**config.mk**
```make
export PLATFORM = asap7
export DESIGN_NAME = multibyte_add_sequencer
export DESIGN_NICKNAME = d
export VERILOG_FILES = /design/src/rtl/multibyte_add_sequencer.sv
export SDC_FILE = /design/constraint.sdc
export NUM_CORES = 1
export LEC_CHECK = 0
export ABC_AREA = 1
export BUFFER_PORTS_ARGS = -buffer_cell BUFx3_ASAP7_75t_R
export CAP_MARGIN = 20
export CELL_PAD_IN_SITES_DETAIL_PLACEMENT = 0
export CELL_PAD_IN_SITES_GLOBAL_PLACEMENT = 1
export CORE_MARGIN = 1
export CORE_UTILIZATION = 40
export CORNER = BC
export CTS_BUF_LIST = BUFx8_ASAP7_75t_R
export DETAILED_ROUTE_END_ITERATION = 8
export PLACE_DENSITY_LB_ADDON = 0.2
export SLEW_MARGIN = 15
export SYNTH_ARGS = -nofsm -noshare
export SYNTH_HDL_FRONTEND = slang
export SYNTH_SLANG_ARGS = --single-unit
```
**constraint.sdc**
```tcl
# times in ps, capacitances in fF
create_clock -name Clock -period 330 [get_ports Clock]
set_clock_uncertainty 5 [all_clocks]
set_input_delay 0 -clock Clock [delete_from_list [all_inputs] [get_ports Clock]]
set_output_delay 0 -clock Clock [all_outputs]
set_load 1 [all_outputs]
```
**src/rtl/multibyte_add_sequencer.sv**
```systemverilog
// Multi-byte add/subtract sequencer: one 8-bit adder reused across NBYTES passes,
// least significant byte first, with a Start/ResultValid/ResultAck handshake.
// Ports:
//   Clock, Reset        rising-edge clock, asynchronous active-high reset
//   Start, Sub          request and operation select (0 add, 1 subtract), sampled in IDLE
//   OpX, OpY            W-bit operands, latched on the accept edge
//   Busy                high whenever the sequencer is not idle
//   ResultValid         high while a finished result is offered
//   ResultAck           consumer accept, honoured only while ResultValid is high
//   Result              W-bit sum/difference modulo 2^W
//   CarryOut, Overflow  final carry (1 = no borrow for Sub) and signed overflow
module multibyte_add_sequencer #(
    parameter int unsigned NBYTES = 4
) (
    input  logic                  Clock,
    input  logic                  Reset,
    input  logic                  Start,
    input  logic                  Sub,
    input  logic [8*NBYTES-1:0]   OpX,
    input  logic [8*NBYTES-1:0]   OpY,
    output logic                  Busy,
    output logic                  ResultValid,
    input  logic                  ResultAck,
    output logic [8*NBYTES-1:0]   Result,
    output logic                  CarryOut,
    output logic                  Overflow
);

    localparam int unsigned W    = 8 * NBYTES;
    localparam int unsigned IDXW = $clog2(NBYTES);

    typedef enum logic [1:0] {
        IDLE = 2'd0,
        ADD  = 2'd1,
        DONE = 2'd2
    } stateT;

    stateT            state;
    stateT            stateNext;

    logic [W-1:0]     xReg;
    logic [W-1:0]     yReg;
    logic             subReg;
    logic             carryReg;
    logic [IDXW-1:0]  byteIdx;

    logic [7:0]       xByte;
    logic [7:0]       yByte;
    logic [7:0]       addSum;
    logic             addCarry;
    logic             isLast;

    assign isLast = (byteIdx == IDXW'(NBYTES - 1));

    // Shared byte adder; subtraction is X + ~Y + 1 with the +1 preloaded in carryReg.
    always_comb begin
        xByte              = xReg[{byteIdx, 3'b000} +: 8];
        yByte              = yReg[{byteIdx, 3'b000} +: 8] ^ {8{subReg}};
        {addCarry, addSum} = {1'b0, xByte} + {1'b0, yByte} + 9'(carryReg);
    end

    // State register.
    always_ff @(posedge Clock or posedge Reset) begin
        if (Reset) begin
            state <= IDLE;
        end else begin
            state <= stateNext;
        end
    end

    // Next-state logic.
    always_comb begin
        stateNext = state;
        unique case (state)
            IDLE:    if (Start)     stateNext = ADD;
            ADD:     if (isLast)    stateNext = DONE;
            DONE:    if (ResultAck) stateNext = IDLE;
            default:                stateNext = IDLE;
        endcase
    end

    // Datapath and registered outputs.
    always_ff @(posedge Clock or posedge Reset) begin
        if (Reset) begin
            xReg        <= '0;
            yReg        <= '0;
            subReg      <= 1'b0;
            carryReg    <= 1'b0;
            byteIdx     <= '0;
            Result      <= '0;
            CarryOut    <= 1'b0;
            Overflow    <= 1'b0;
            Busy        <= 1'b0;
            ResultValid <= 1'b0;
        end else begin
            Busy        <= (stateNext != IDLE);
            ResultValid <= (stateNext == DONE);
            unique case (state)
                IDLE: begin
                    if (Start) begin
                        xReg     <= OpX;
                        yReg     <= OpY;
                        subReg   <= Sub;
                        carryReg <= Sub;
                        byteIdx  <= '0;
                    end
                end
                ADD: begin
                    Result[{byteIdx, 3'b000} +: 8] <= addSum;
                    carryReg <= addCarry;
                    byteIdx  <= byteIdx + IDXW'(1);
                    // Top byte pass: its sign bits decide the signed overflow.
                    if (isLast) begin
                        CarryOut <= addCarry;
                        Overflow <= (xByte[7] == yByte[7]) && (addSum[7] != xByte[7]);
                    end
                end
                default: ;
            endcase
        end
    end

endmodule
```
==> results of run 1 <==
[cells in the mapped netlist (8+ instances only)]
cell         number  area share, %
NOR2x1          133             12
DFFASRHQNx1     105             43
INVx1            96            4.5
AO21x1           85            7.9
AOI21x1          45            5.6
OAI21x1          41            5.1
NAND2x1          31            2.9
BUFx2            20            1.6
NAND3x1          16            2.7
AND3x1           14            1.3
NOR2x2           12            1.9
OA21x2            8           0.87
XOR2x2            8            1.4
[sequential cells by signal, summed over array words and instances (netlist names), 2 cells and up]
| name | flops |
|---|---|
| byteIdx | 2 |
| xReg | 32 |
| yReg | 32 |
| Result | 32 |
[stage by stage]
stage	utilization, %	std cells	hold WS, ps	instance area [um2]
2_1_floorplan	-	782	-2.08	98.2
3_3_place_gp	47.3	984	8.83	109
3_5_place_dp	47.3	984	8.95	109
6_report	56.8	1265	3.12	131
5_1_grt	56.8	1265	3.86	131
4_1_cts	54.8	1201	-4.61	126
[cell families after synthesis]
kind of cell	Yosys count	synth area share, %
XOR/XNOR	8	1.37
AND/OR/NAND/NOR	231	24.9
other	1	0.0467
adder cells (fa/ha/maj)	2	0.436
AO/OA/AOI/OAI	193	21.7
buffers and inverters	138	8.95
flip-flops	105	42.5
[cell type report]
class,instances,area (um2),area share [%]
inverter,105,4.84,3.70
timing repair buffer,388,30.3,23.2
multi-input combinational,434,45.5,34.8
clock inverter,7,0.860,0.658
tie,105,4.59,3.51
tap,112,3.27,2.50
sequential,105,39.8,30.4
clock buffer,9,1.57,1.20
[worst max-delay path, delay by kind of cell (launching register included)]
kind            cells  cell delay, ps
simple gates        1              13
xor+xnor            2              47
fa+ha+maj           2              64
compound gates      4              72
flops               1              55
buf+inv             2              46
[final timing paths]
kind / start / to / slack, ps / depth (start not counted)
worst min-delay path: Reset / Overflow$_DFFE_PP0P_ / 3 / 4
worst min register to register: Result[13]$_DFFE_PP0P_ / Result[13]$_DFFE_PP0P_ / 43 / 3
min in group Clock: ResultAck / ResultValid$_DFF_PP0_ / 5 / 6
max in group asynchronous: Reset / Result[17]$_DFFE_PP0P_ / 242 / 5
worst max-delay path: byteIdx[0]$_DFFE_PP0P_ / Result[4]$_DFFE_PP0P_ / 12 / 11
worst max register to register: byteIdx[0]$_DFFE_PP0P_ / Result[4]$_DFFE_PP0P_ / 12 / 11
[what timing repair did]
| action | in CTS | in global routing |
|---|---|---|
| hold buffers | 201 | 64 |
| endpoints found under the hold margin | 105 | 64 |
| setup endpoints to repair | 0 | 0 |
| setup buffers | 0 | 0 |
[layer usage]
layer / GRT usage (%) / part of all wire, %
M2: 19.7 / 41
M3: 17.0 / 51
M4: 2.07 / 5.8
M5: 1.78 / 2.3
M6: 0 / 0
M7: 0 / 0
==> flow_metrics.py, run 1 <==
metrics = {
    "routing": {
        "ant_nets": 0,
        "wirelength_um": 2060,
        "wl_m3_um": 1050,
        "wl_per_cell_um": 1.63,
        "routed_via_density": 5.81,
        "drt_iter0_markers": 134,
        "wl_m4_um": 120,
        "num_vias": 7355,
        "wl_m2_um": 849,
        "first_pass_iters": 4,
        "drc": 0,
    },
    "logic_synthesis": {
        "synth_area_per_cell_um2": 0.138,
        "ys_ff_latch": 105,
        "yosysSeqAreaShare_pct": 42.5,
        "ys.flop_type": "DFFASRHQNx1",
        "syn-cell-area_um2": 93.6,
        "ys_warn_count": 1,
        "synth.distinct_cells": 34,
        "synth_async_sr_flop_share_pct": 100,
        "synthCells": 678,
    },
    "setup_path": {
        "path_class": "reg -> reg",
        "cp.required_ps": 353,
        "worstPathArrival_ps": 341,
        "end_kind": "register",
        "cp-start-kind": "register",
        "path_max_fanout": 9,
        "crit_chain": "BUFx6f -> NAND2x2 -> OAI22x1 -> AO221x1 -> XOR2x2 -> FAx1 -> INVx1 -> FAx1 -> AO21x2 -> XOR2x2 -> AOI21x1",
        "slowest_delay_ps": 55,
        "slowest_stage": "DFFASRHQNx1",
    },
    "clock_network": {
        "clockBufferDepth": 2,
        "clk_latency_ps": 45,
        "cts_tree": "done",
        "root_buffer": "BUFx8",
        "clk_pin_slew_ps": 16,
        "clock-sinks": 105,
        "htree_levels": 3,
        "ctsResizeCount": 0,
        "cts_made_buffers": 9,
    },
    "floorplan": {
        "die_w_um": 17.3,
        "die_h_um": 17.3,
        "ios": 105,
        "fp.coreArea_um2": 230,
        "row_count": 56,
        "dieArea_um2": 299,
        "initial_core_util_pct": 40.7,
    },
    "global_routing": {
        "grt.overflow.total": 0,
        "grt.total_usage_pct": 8.33,
        "grt_max_degree": 43,
        "grt_pass1_vias": 7058,
        "grt_first_pass_wirelength_um": 3270,
    },
    "min_path": {
        "hold_path.class": "in -> async",
    },
    "timing": {
        "post-route-period-util_pct": 96.5,
        "setup_ws_ps": 11.6,
        "max_slew_margin_pct": 51.0,
        "hold_viol": 0,
        "finalMaxSlewViolations": 0,
        "rsz0062_at_grt": "no",
        "post-route-min-period_ps": 318,
        "setup_viol": 0,
        "fmax_mhz": 3140,
        "tightest_slew_ps": 157,
        "final.setup.tns_ps": 0,
    },
    "layout": {
        "final_cell_mix": "265 x BUFx2, 133 x NOR2x1, 119 x BUFx3",
        "final_nets": 1219,
        "antennaDiodeCount": 0,
        "nFillCells": 1213,
        "area.growth.synth_to_final_pct": 39.7,
        "layout-drive-gt1-share_pct": 39.9,
        "final_common_cell": "BUFx2",
    },
    "run": {
        "drv_cap": 0,
    },
    "placed_design": {
        "gp_congestion": 0.549,
        "dp_hpwl_um": 1480,
        "port_buffers": 104,
        "pre_cts_ws_ps": 14.2,
    },
    "outcome": {
        "status": "completed",
    },
}
Power of run 1 is left out: the tool's default activity adds up to more than one toggle a clock period on the data nets, which glitch-free logic cannot reach.
==> inputs of run 2 (changes only) <==
==> constraint.sdc (replaced) <==
# times in ps, capacitances in fF
create_clock -name Clock -period 330 [get_ports Clock]
set_clock_uncertainty 5 [all_clocks]
set_input_delay 16.5 -clock Clock [delete_from_list [all_inputs] [get_ports Clock]]
set_output_delay 16.5 -clock Clock [all_outputs]
set_load 1 [all_outputs]
==> flow_metrics.py, run 2 (same netlist as run 1, synthesis figures left out) <==
metrics = {
    "clock_network": {
        "cts_made_buffers": 9,
        "root_buffer": "BUFx8",
        "postCtsSetupBuffers": 0,
        "clk_latency_ps": 44,
        "clock-sinks": 105,
        "htree_levels": 3,
        "cts_tree": "done",
        "clockBufferDepth": 2,
        "clk_pin_slew_ps": 16,
    },
    "routing": {
        "num_vias": 6992,
        "wirelength_um": 1930,
        "routed_via_density": 6.14,
        "drt_iter0_markers": 111,
        "wl_m2_um": 808,
        "drc": 0,
        "wl_per_cell_um": 1.70,
        "wl_m4_um": 124,
        "ant_nets": 0,
        "first_pass_iters": 3,
        "wl_m3_um": 954,
    },
    "layout": {
        "reg.largest.list": "Result x32, xReg x32, yReg x32",
        "final_cell_mix": "138 x BUFx2, 133 x NOR2x1, 118 x BUFx3",
        "final_nets": 1092,
        "layout-drive-gt1-share_pct": 32.5,
        "nFillCells": 1289,
        "area.growth.synth_to_final_pct": 30.0,
        "final_common_cell": "BUFx2",
        "antennaDiodeCount": 0,
    },
    "floorplan": {
        "dieArea_um2": 299,
        "initial_core_util_pct": 40.7,
        "fp.coreArea_um2": 230,
        "die_h_um": 17.3,
        "row_count": 56,
        "die_w_um": 17.3,
        "ios": 105,
    },
    "timing": {
        "post-route-period-util_pct": 96.2,
        "fmax_mhz": 3150,
        "setup_ws_ps": 12.4,
        "max_slew_margin_pct": 61.1,
        "setup_viol": 0,
        "hold_viol": 0,
        "tightest_slew_ps": 124,
        "rsz0062_at_grt": "no",
        "final.setup.tns_ps": 0,
        "finalMaxSlewViolations": 0,
        "post-route-min-period_ps": 318,
    },
    "placed_design": {
        "dp_hpwl_um": 1480,
        "gp_congestion": 0.552,
        "pre_cts_ws_ps": 14.9,
        "port_buffers": 104,
    },
    "setup_path": {
        "ff2ff_setup_slack_ps": 12,
        "slowest_delay_ps": 55,
        "end_kind": "register",
        "cp_common_cell": "AOI21x1",
        "path_class": "reg -> reg",
        "r2r_end": "Result[5]$_DFFE_PP0P_",
        "worstPathArrival_ps": 342,
        "cp.required_ps": 354,
        "cp-start-kind": "register",
        "r2r_start": "byteIdx[0]$_DFFE_PP0P_",
        "path_max_fanout": 9,
        "slowest_stage": "DFFASRHQNx1",
        "reg2reg_depth": 13,
        "crit_chain": "BUFx6f -> NAND2x2 -> OAI22x1 -> AO221x1 -> XOR2x2 -> FAx1 -> INVx1 -> NOR2x1 -> AOI21x1 -> AOI21x1 -> AO21x1 -> XOR2x2 -> AOI21x1",
    },
    "run": {
        "drv_cap": 0,
    },
    "global_routing": {
        "grt.overflow.total": 0,
        "grt_first_pass_wirelength_um": 3150,
        "grt_pass1_vias": 6665,
        "grt.total_usage_pct": 8.07,
        "grt_max_degree": 43,
    },
    "min_path": {
        "min-delay-start": "OpY[17]",
        "hold_path.class": "in -> reg",
        "hold_end": "yReg[17]$_DFFE_PP0P_",
        "hold_depth": 4,
    },
    "outcome": {
        "status": "completed",
    },
}
run 2: worst max-delay path by stage:
stage	startpoint	end	slack, ps	cells after the start
2_1_floorplan	byteIdx[0]$_DFFE_PP0P_	Result[28]$_DFFE_PP0P_	6	12
3_3_place_gp	byteIdx[0]$_DFFE_PP0P_	Result[28]$_DFFE_PP0P_	18	11
3_5_place_dp	byteIdx[0]$_DFFE_PP0P_	Result[28]$_DFFE_PP0P_	15	11
4_1_cts	byteIdx[0]$_DFFE_PP0P_	Result[12]$_DFFE_PP0P_	11	11
5_1_grt	byteIdx[0]$_DFFE_PP0P_	Result[15]$_DFFE_PP0P_	1	15
6_report	byteIdx[0]$_DFFE_PP0P_	Result[5]$_DFFE_PP0P_	12	13
run 2: per-layer routing:
layer | vias up | part of all wire [%] | global-route usage (%)
M5 | 0 | 2.4 | 1.82
M7 | - | 0 | 0
M6 | 0 | 0 | 0
M1 | 2724 | - | -
M3 | 287 | 49 | 16.1
M2 | 3927 | 42 | 19.3
M4 | 54 | 6.4 | 2.28
run 2: repair_timing:
item / 4_1_cts / 5_1_grt
endpoints found under the setup margin: 0 / 5
hold endpoints to repair: 99 / 7
hold buffers: 131 / 7
gates resized for setup: 0 / 0
run 2: stage by stage:
| stage | hold WS (ps) | cell area, um2 | util (%) | instances |
|---|---|---|---|---|
| after floorplan | 14.4 | 98.2 | - | 782 |
| after global placement | 25.3 | 109 | 47.4 | 984 |
| after detailed placement | 25.4 | 109 | 47.4 | 984 |
| after CTS | 0.554 | 121 | 52.6 | 1131 |
| after global routing | 0.123 | 122 | 52.8 | 1138 |
| final | 1.17 | 122 | 52.8 | 1138 |
run 2: layout make-up:
type | count | area [um2] | area share, %
multi-input cells | 434 | 45.5 | 37.4
clock inverters | 5 | 0.642 | 0.527
repair buffers | 261 | 21.1 | 17.3
inverters | 105 | 4.84 | 3.98
clock buffers | 11 | 1.92 | 1.58
well taps | 112 | 3.27 | 2.68
tie cells | 105 | 4.59 | 3.77
flip-flops and latches | 105 | 39.8 | 32.7
run 2: critical path: cells and delay by family (launching register included):
kind                     cells  cell delay, ps
flip-flops                   1              55
buffers and inverters        2              47
AND/OR/NAND/NOR              2              31
XOR/XNOR                     2              51
adder cells (fa/ha/maj)      1              19
AO/OA/AOI/OAI                6              92
Power of run 2 is left out for the same reason.
==> inputs of run 3 (changes only) <==
--- a/config.mk
+++ b/config.mk
@@ -8,7 +8,7 @@
 export ABC_AREA = 1
 export BUFFER_PORTS_ARGS = -buffer_cell BUFx3_ASAP7_75t_R
 export CAP_MARGIN = 20
-export CELL_PAD_IN_SITES_DETAIL_PLACEMENT = 0
+export CELL_PAD_IN_SITES_DETAIL_PLACEMENT = 1
 export CELL_PAD_IN_SITES_GLOBAL_PLACEMENT = 1
 export CORE_MARGIN = 1
 export CORE_UTILIZATION = 40
==> flow_metrics.py, run 3 (same netlist as run 1, synthesis figures left out) <==
metrics = {
    "floorplan": {
        "row_count": 56,
        "dieArea_um2": 299,
        "die_h_um": 17.3,
        "fp.coreArea_um2": 230,
        "initial_core_util_pct": 40.7,
        "ios": 105,
        "die_w_um": 17.3,
    },
    "setup_path": {
        "path_max_fanout": 9,
        "worstPathArrival_ps": 342,
        "r2r_start": "byteIdx[0]$_DFFE_PP0P_",
        "cp.required_ps": 353,
        "r2r_end": "Result[30]$_DFFE_PP0P_",
        "path_class": "reg -> reg",
        "cp-start-kind": "register",
        "end_kind": "register",
        "reg2reg_depth": 13,
        "ff2ff_setup_slack_ps": 12,
    },
    "timing": {
        "tightest_slew_ps": 122,
        "post-route-min-period_ps": 318,
        "max_slew_margin_pct": 61.8,
        "final.setup.tns_ps": 0,
        "post-route-period-util_pct": 96.5,
        "setup_viol": 0,
        "finalMaxSlewViolations": 0,
        "fmax_mhz": 3140,
        "rsz0062_at_grt": "no",
        "hold_viol": 0,
    },
    "placed_design": {
        "port_buffers": 104,
        "dp_hpwl_um": 1570,
        "gp_congestion": 0.552,
    },
    "routing": {
        "num_vias": 6919,
        "wl_m3_um": 1140,
        "routed_via_density": 6.05,
        "drc": 0,
        "wl_m2_um": 852,
        "wirelength_um": 2190,
        "wl_per_cell_um": 1.92,
        "first_pass_iters": 3,
        "wl_m4_um": 137,
        "drt_iter0_markers": 133,
        "ant_nets": 0,
    },
    "min_path": {
        "hold_path.class": "in -> reg",
        "hold_end": "yReg[29]$_DFFE_PP0P_",
        "min-delay-start": "OpY[29]",
        "hold_depth": 4,
    },
    "clock_network": {
        "clk_latency_ps": 45,
        "clockBufferDepth": 2,
        "htree_levels": 3,
        "cts_tree": "done",
        "clock-sinks": 105,
        "root_buffer": "BUFx8",
        "cts_made_buffers": 9,
        "clk_pin_slew_ps": 19,
    },
    "layout": {
        "reg.largest.list": "Result x32, xReg x32, yReg x32",
        "final_nets": 1097,
        "final_cell_mix": "141 x BUFx2, 132 x NOR2x1, 120 x BUFx3",
        "antennaDiodeCount": 0,
        "area.growth.synth_to_final_pct": 30.7,
        "layout-drive-gt1-share_pct": 32.9,
        "final_common_cell": "BUFx2",
    },
    "global_routing": {
        "grt.overflow.total": 0,
        "grt_pass1_vias": 6942,
        "grt_max_degree": 43,
        "grt_first_pass_wirelength_um": 3510,
        "grt.total_usage_pct": 9.05,
    },
    "run": {
        "drv_cap": 0,
    },
    "outcome": {
        "status": "completed",
    },
}
-- run 3: changes by cell type in the layout (fill, tap and decap cells not counted), sizes merged --
cell,delta
BUF,+4
CKINVDC,+1
-- run 3: layout make-up --
| cell class | count | area [um2] |
|---|---|---|
| Fill cell | 1699 | 108 |
| Multi-Input combinational cell | 434 | 45.6 |
| Sequential cell | 105 | 39.8 |
| Timing Repair Buffer | 266 | 21.5 |
| Inverter | 105 | 4.84 |
| Tie cell | 105 | 4.59 |
| Tap cell | 112 | 3.27 |
| Clock buffer | 10 | 1.75 |
| Clock inverter | 6 | 1.01 |
-- run 3: metal layers --
layer / global-route usage, % / vias to the layer above / share of wire [%]
M7: 0 / - / 0
M6: 0 / 0 / 0
M5: 2.12 / 0 / 2.6
M4: 1.98 / 55 / 6.3
M3: 19.4 / 305 / 52
M2: 20.5 / 3824 / 39
M1: - / 2735 / -
-- run 3: worst max path at each step --
stage / startpoint / endpoint
2_1_floorplan: byteIdx[0]$_DFFE_PP0P_ / Result[28]$_DFFE_PP0P_
3_3_place_gp: byteIdx[0]$_DFFE_PP0P_ / Result[28]$_DFFE_PP0P_
3_5_place_dp: byteIdx[0]$_DFFE_PP0P_ / Result[12]$_DFFE_PP0P_
4_1_cts: byteIdx[0]$_DFFE_PP0P_ / Result[12]$_DFFE_PP0P_
5_1_grt: byteIdx[0]$_DFFE_PP0P_ / Result[30]$_DFFE_PP0P_
6_report: byteIdx[0]$_DFFE_PP0P_ / Result[30]$_DFFE_PP0P_
-- run 3: stage by stage --
step	instances	setup WS (ps)	utilization (%)	hold WS [ps]	instance area, um2
2_1_floorplan	782	5.71	-	14.4	98.2
3_3_place_gp	984	18.3	47.4	25.3	109
3_5_place_dp	984	13.8	47.4	25.5	109
4_1_cts	1131	9.18	52.7	0.452	121
5_1_grt	1143	0.726	53.1	-0.0604	122
6_report	1143	11.6	53.1	1.62	122
-- run 3: critical path: stages, from the launching register on --
cell and delay, ps:
DFFASRHQNx1 55, BUFx6f 23, NAND2x2 13, OAI22x1 9, AO221x1 25, XOR2x2 21, FAx1 23, INVx1 23
FAx1 35, BUFx3 21, NAND3x1 9, NAND3x1 15, NAND2x2 13, AOI21x1 11
-- run 3: timing repair --
item,in CTS,in global routing
endpoints found under the setup margin,0,7
endpoints found under the hold margin,99,10
gates resized for setup,0,1
hold buffers,131,10
setup buffers,0,2
Power of run 3 is left out for the same reason.
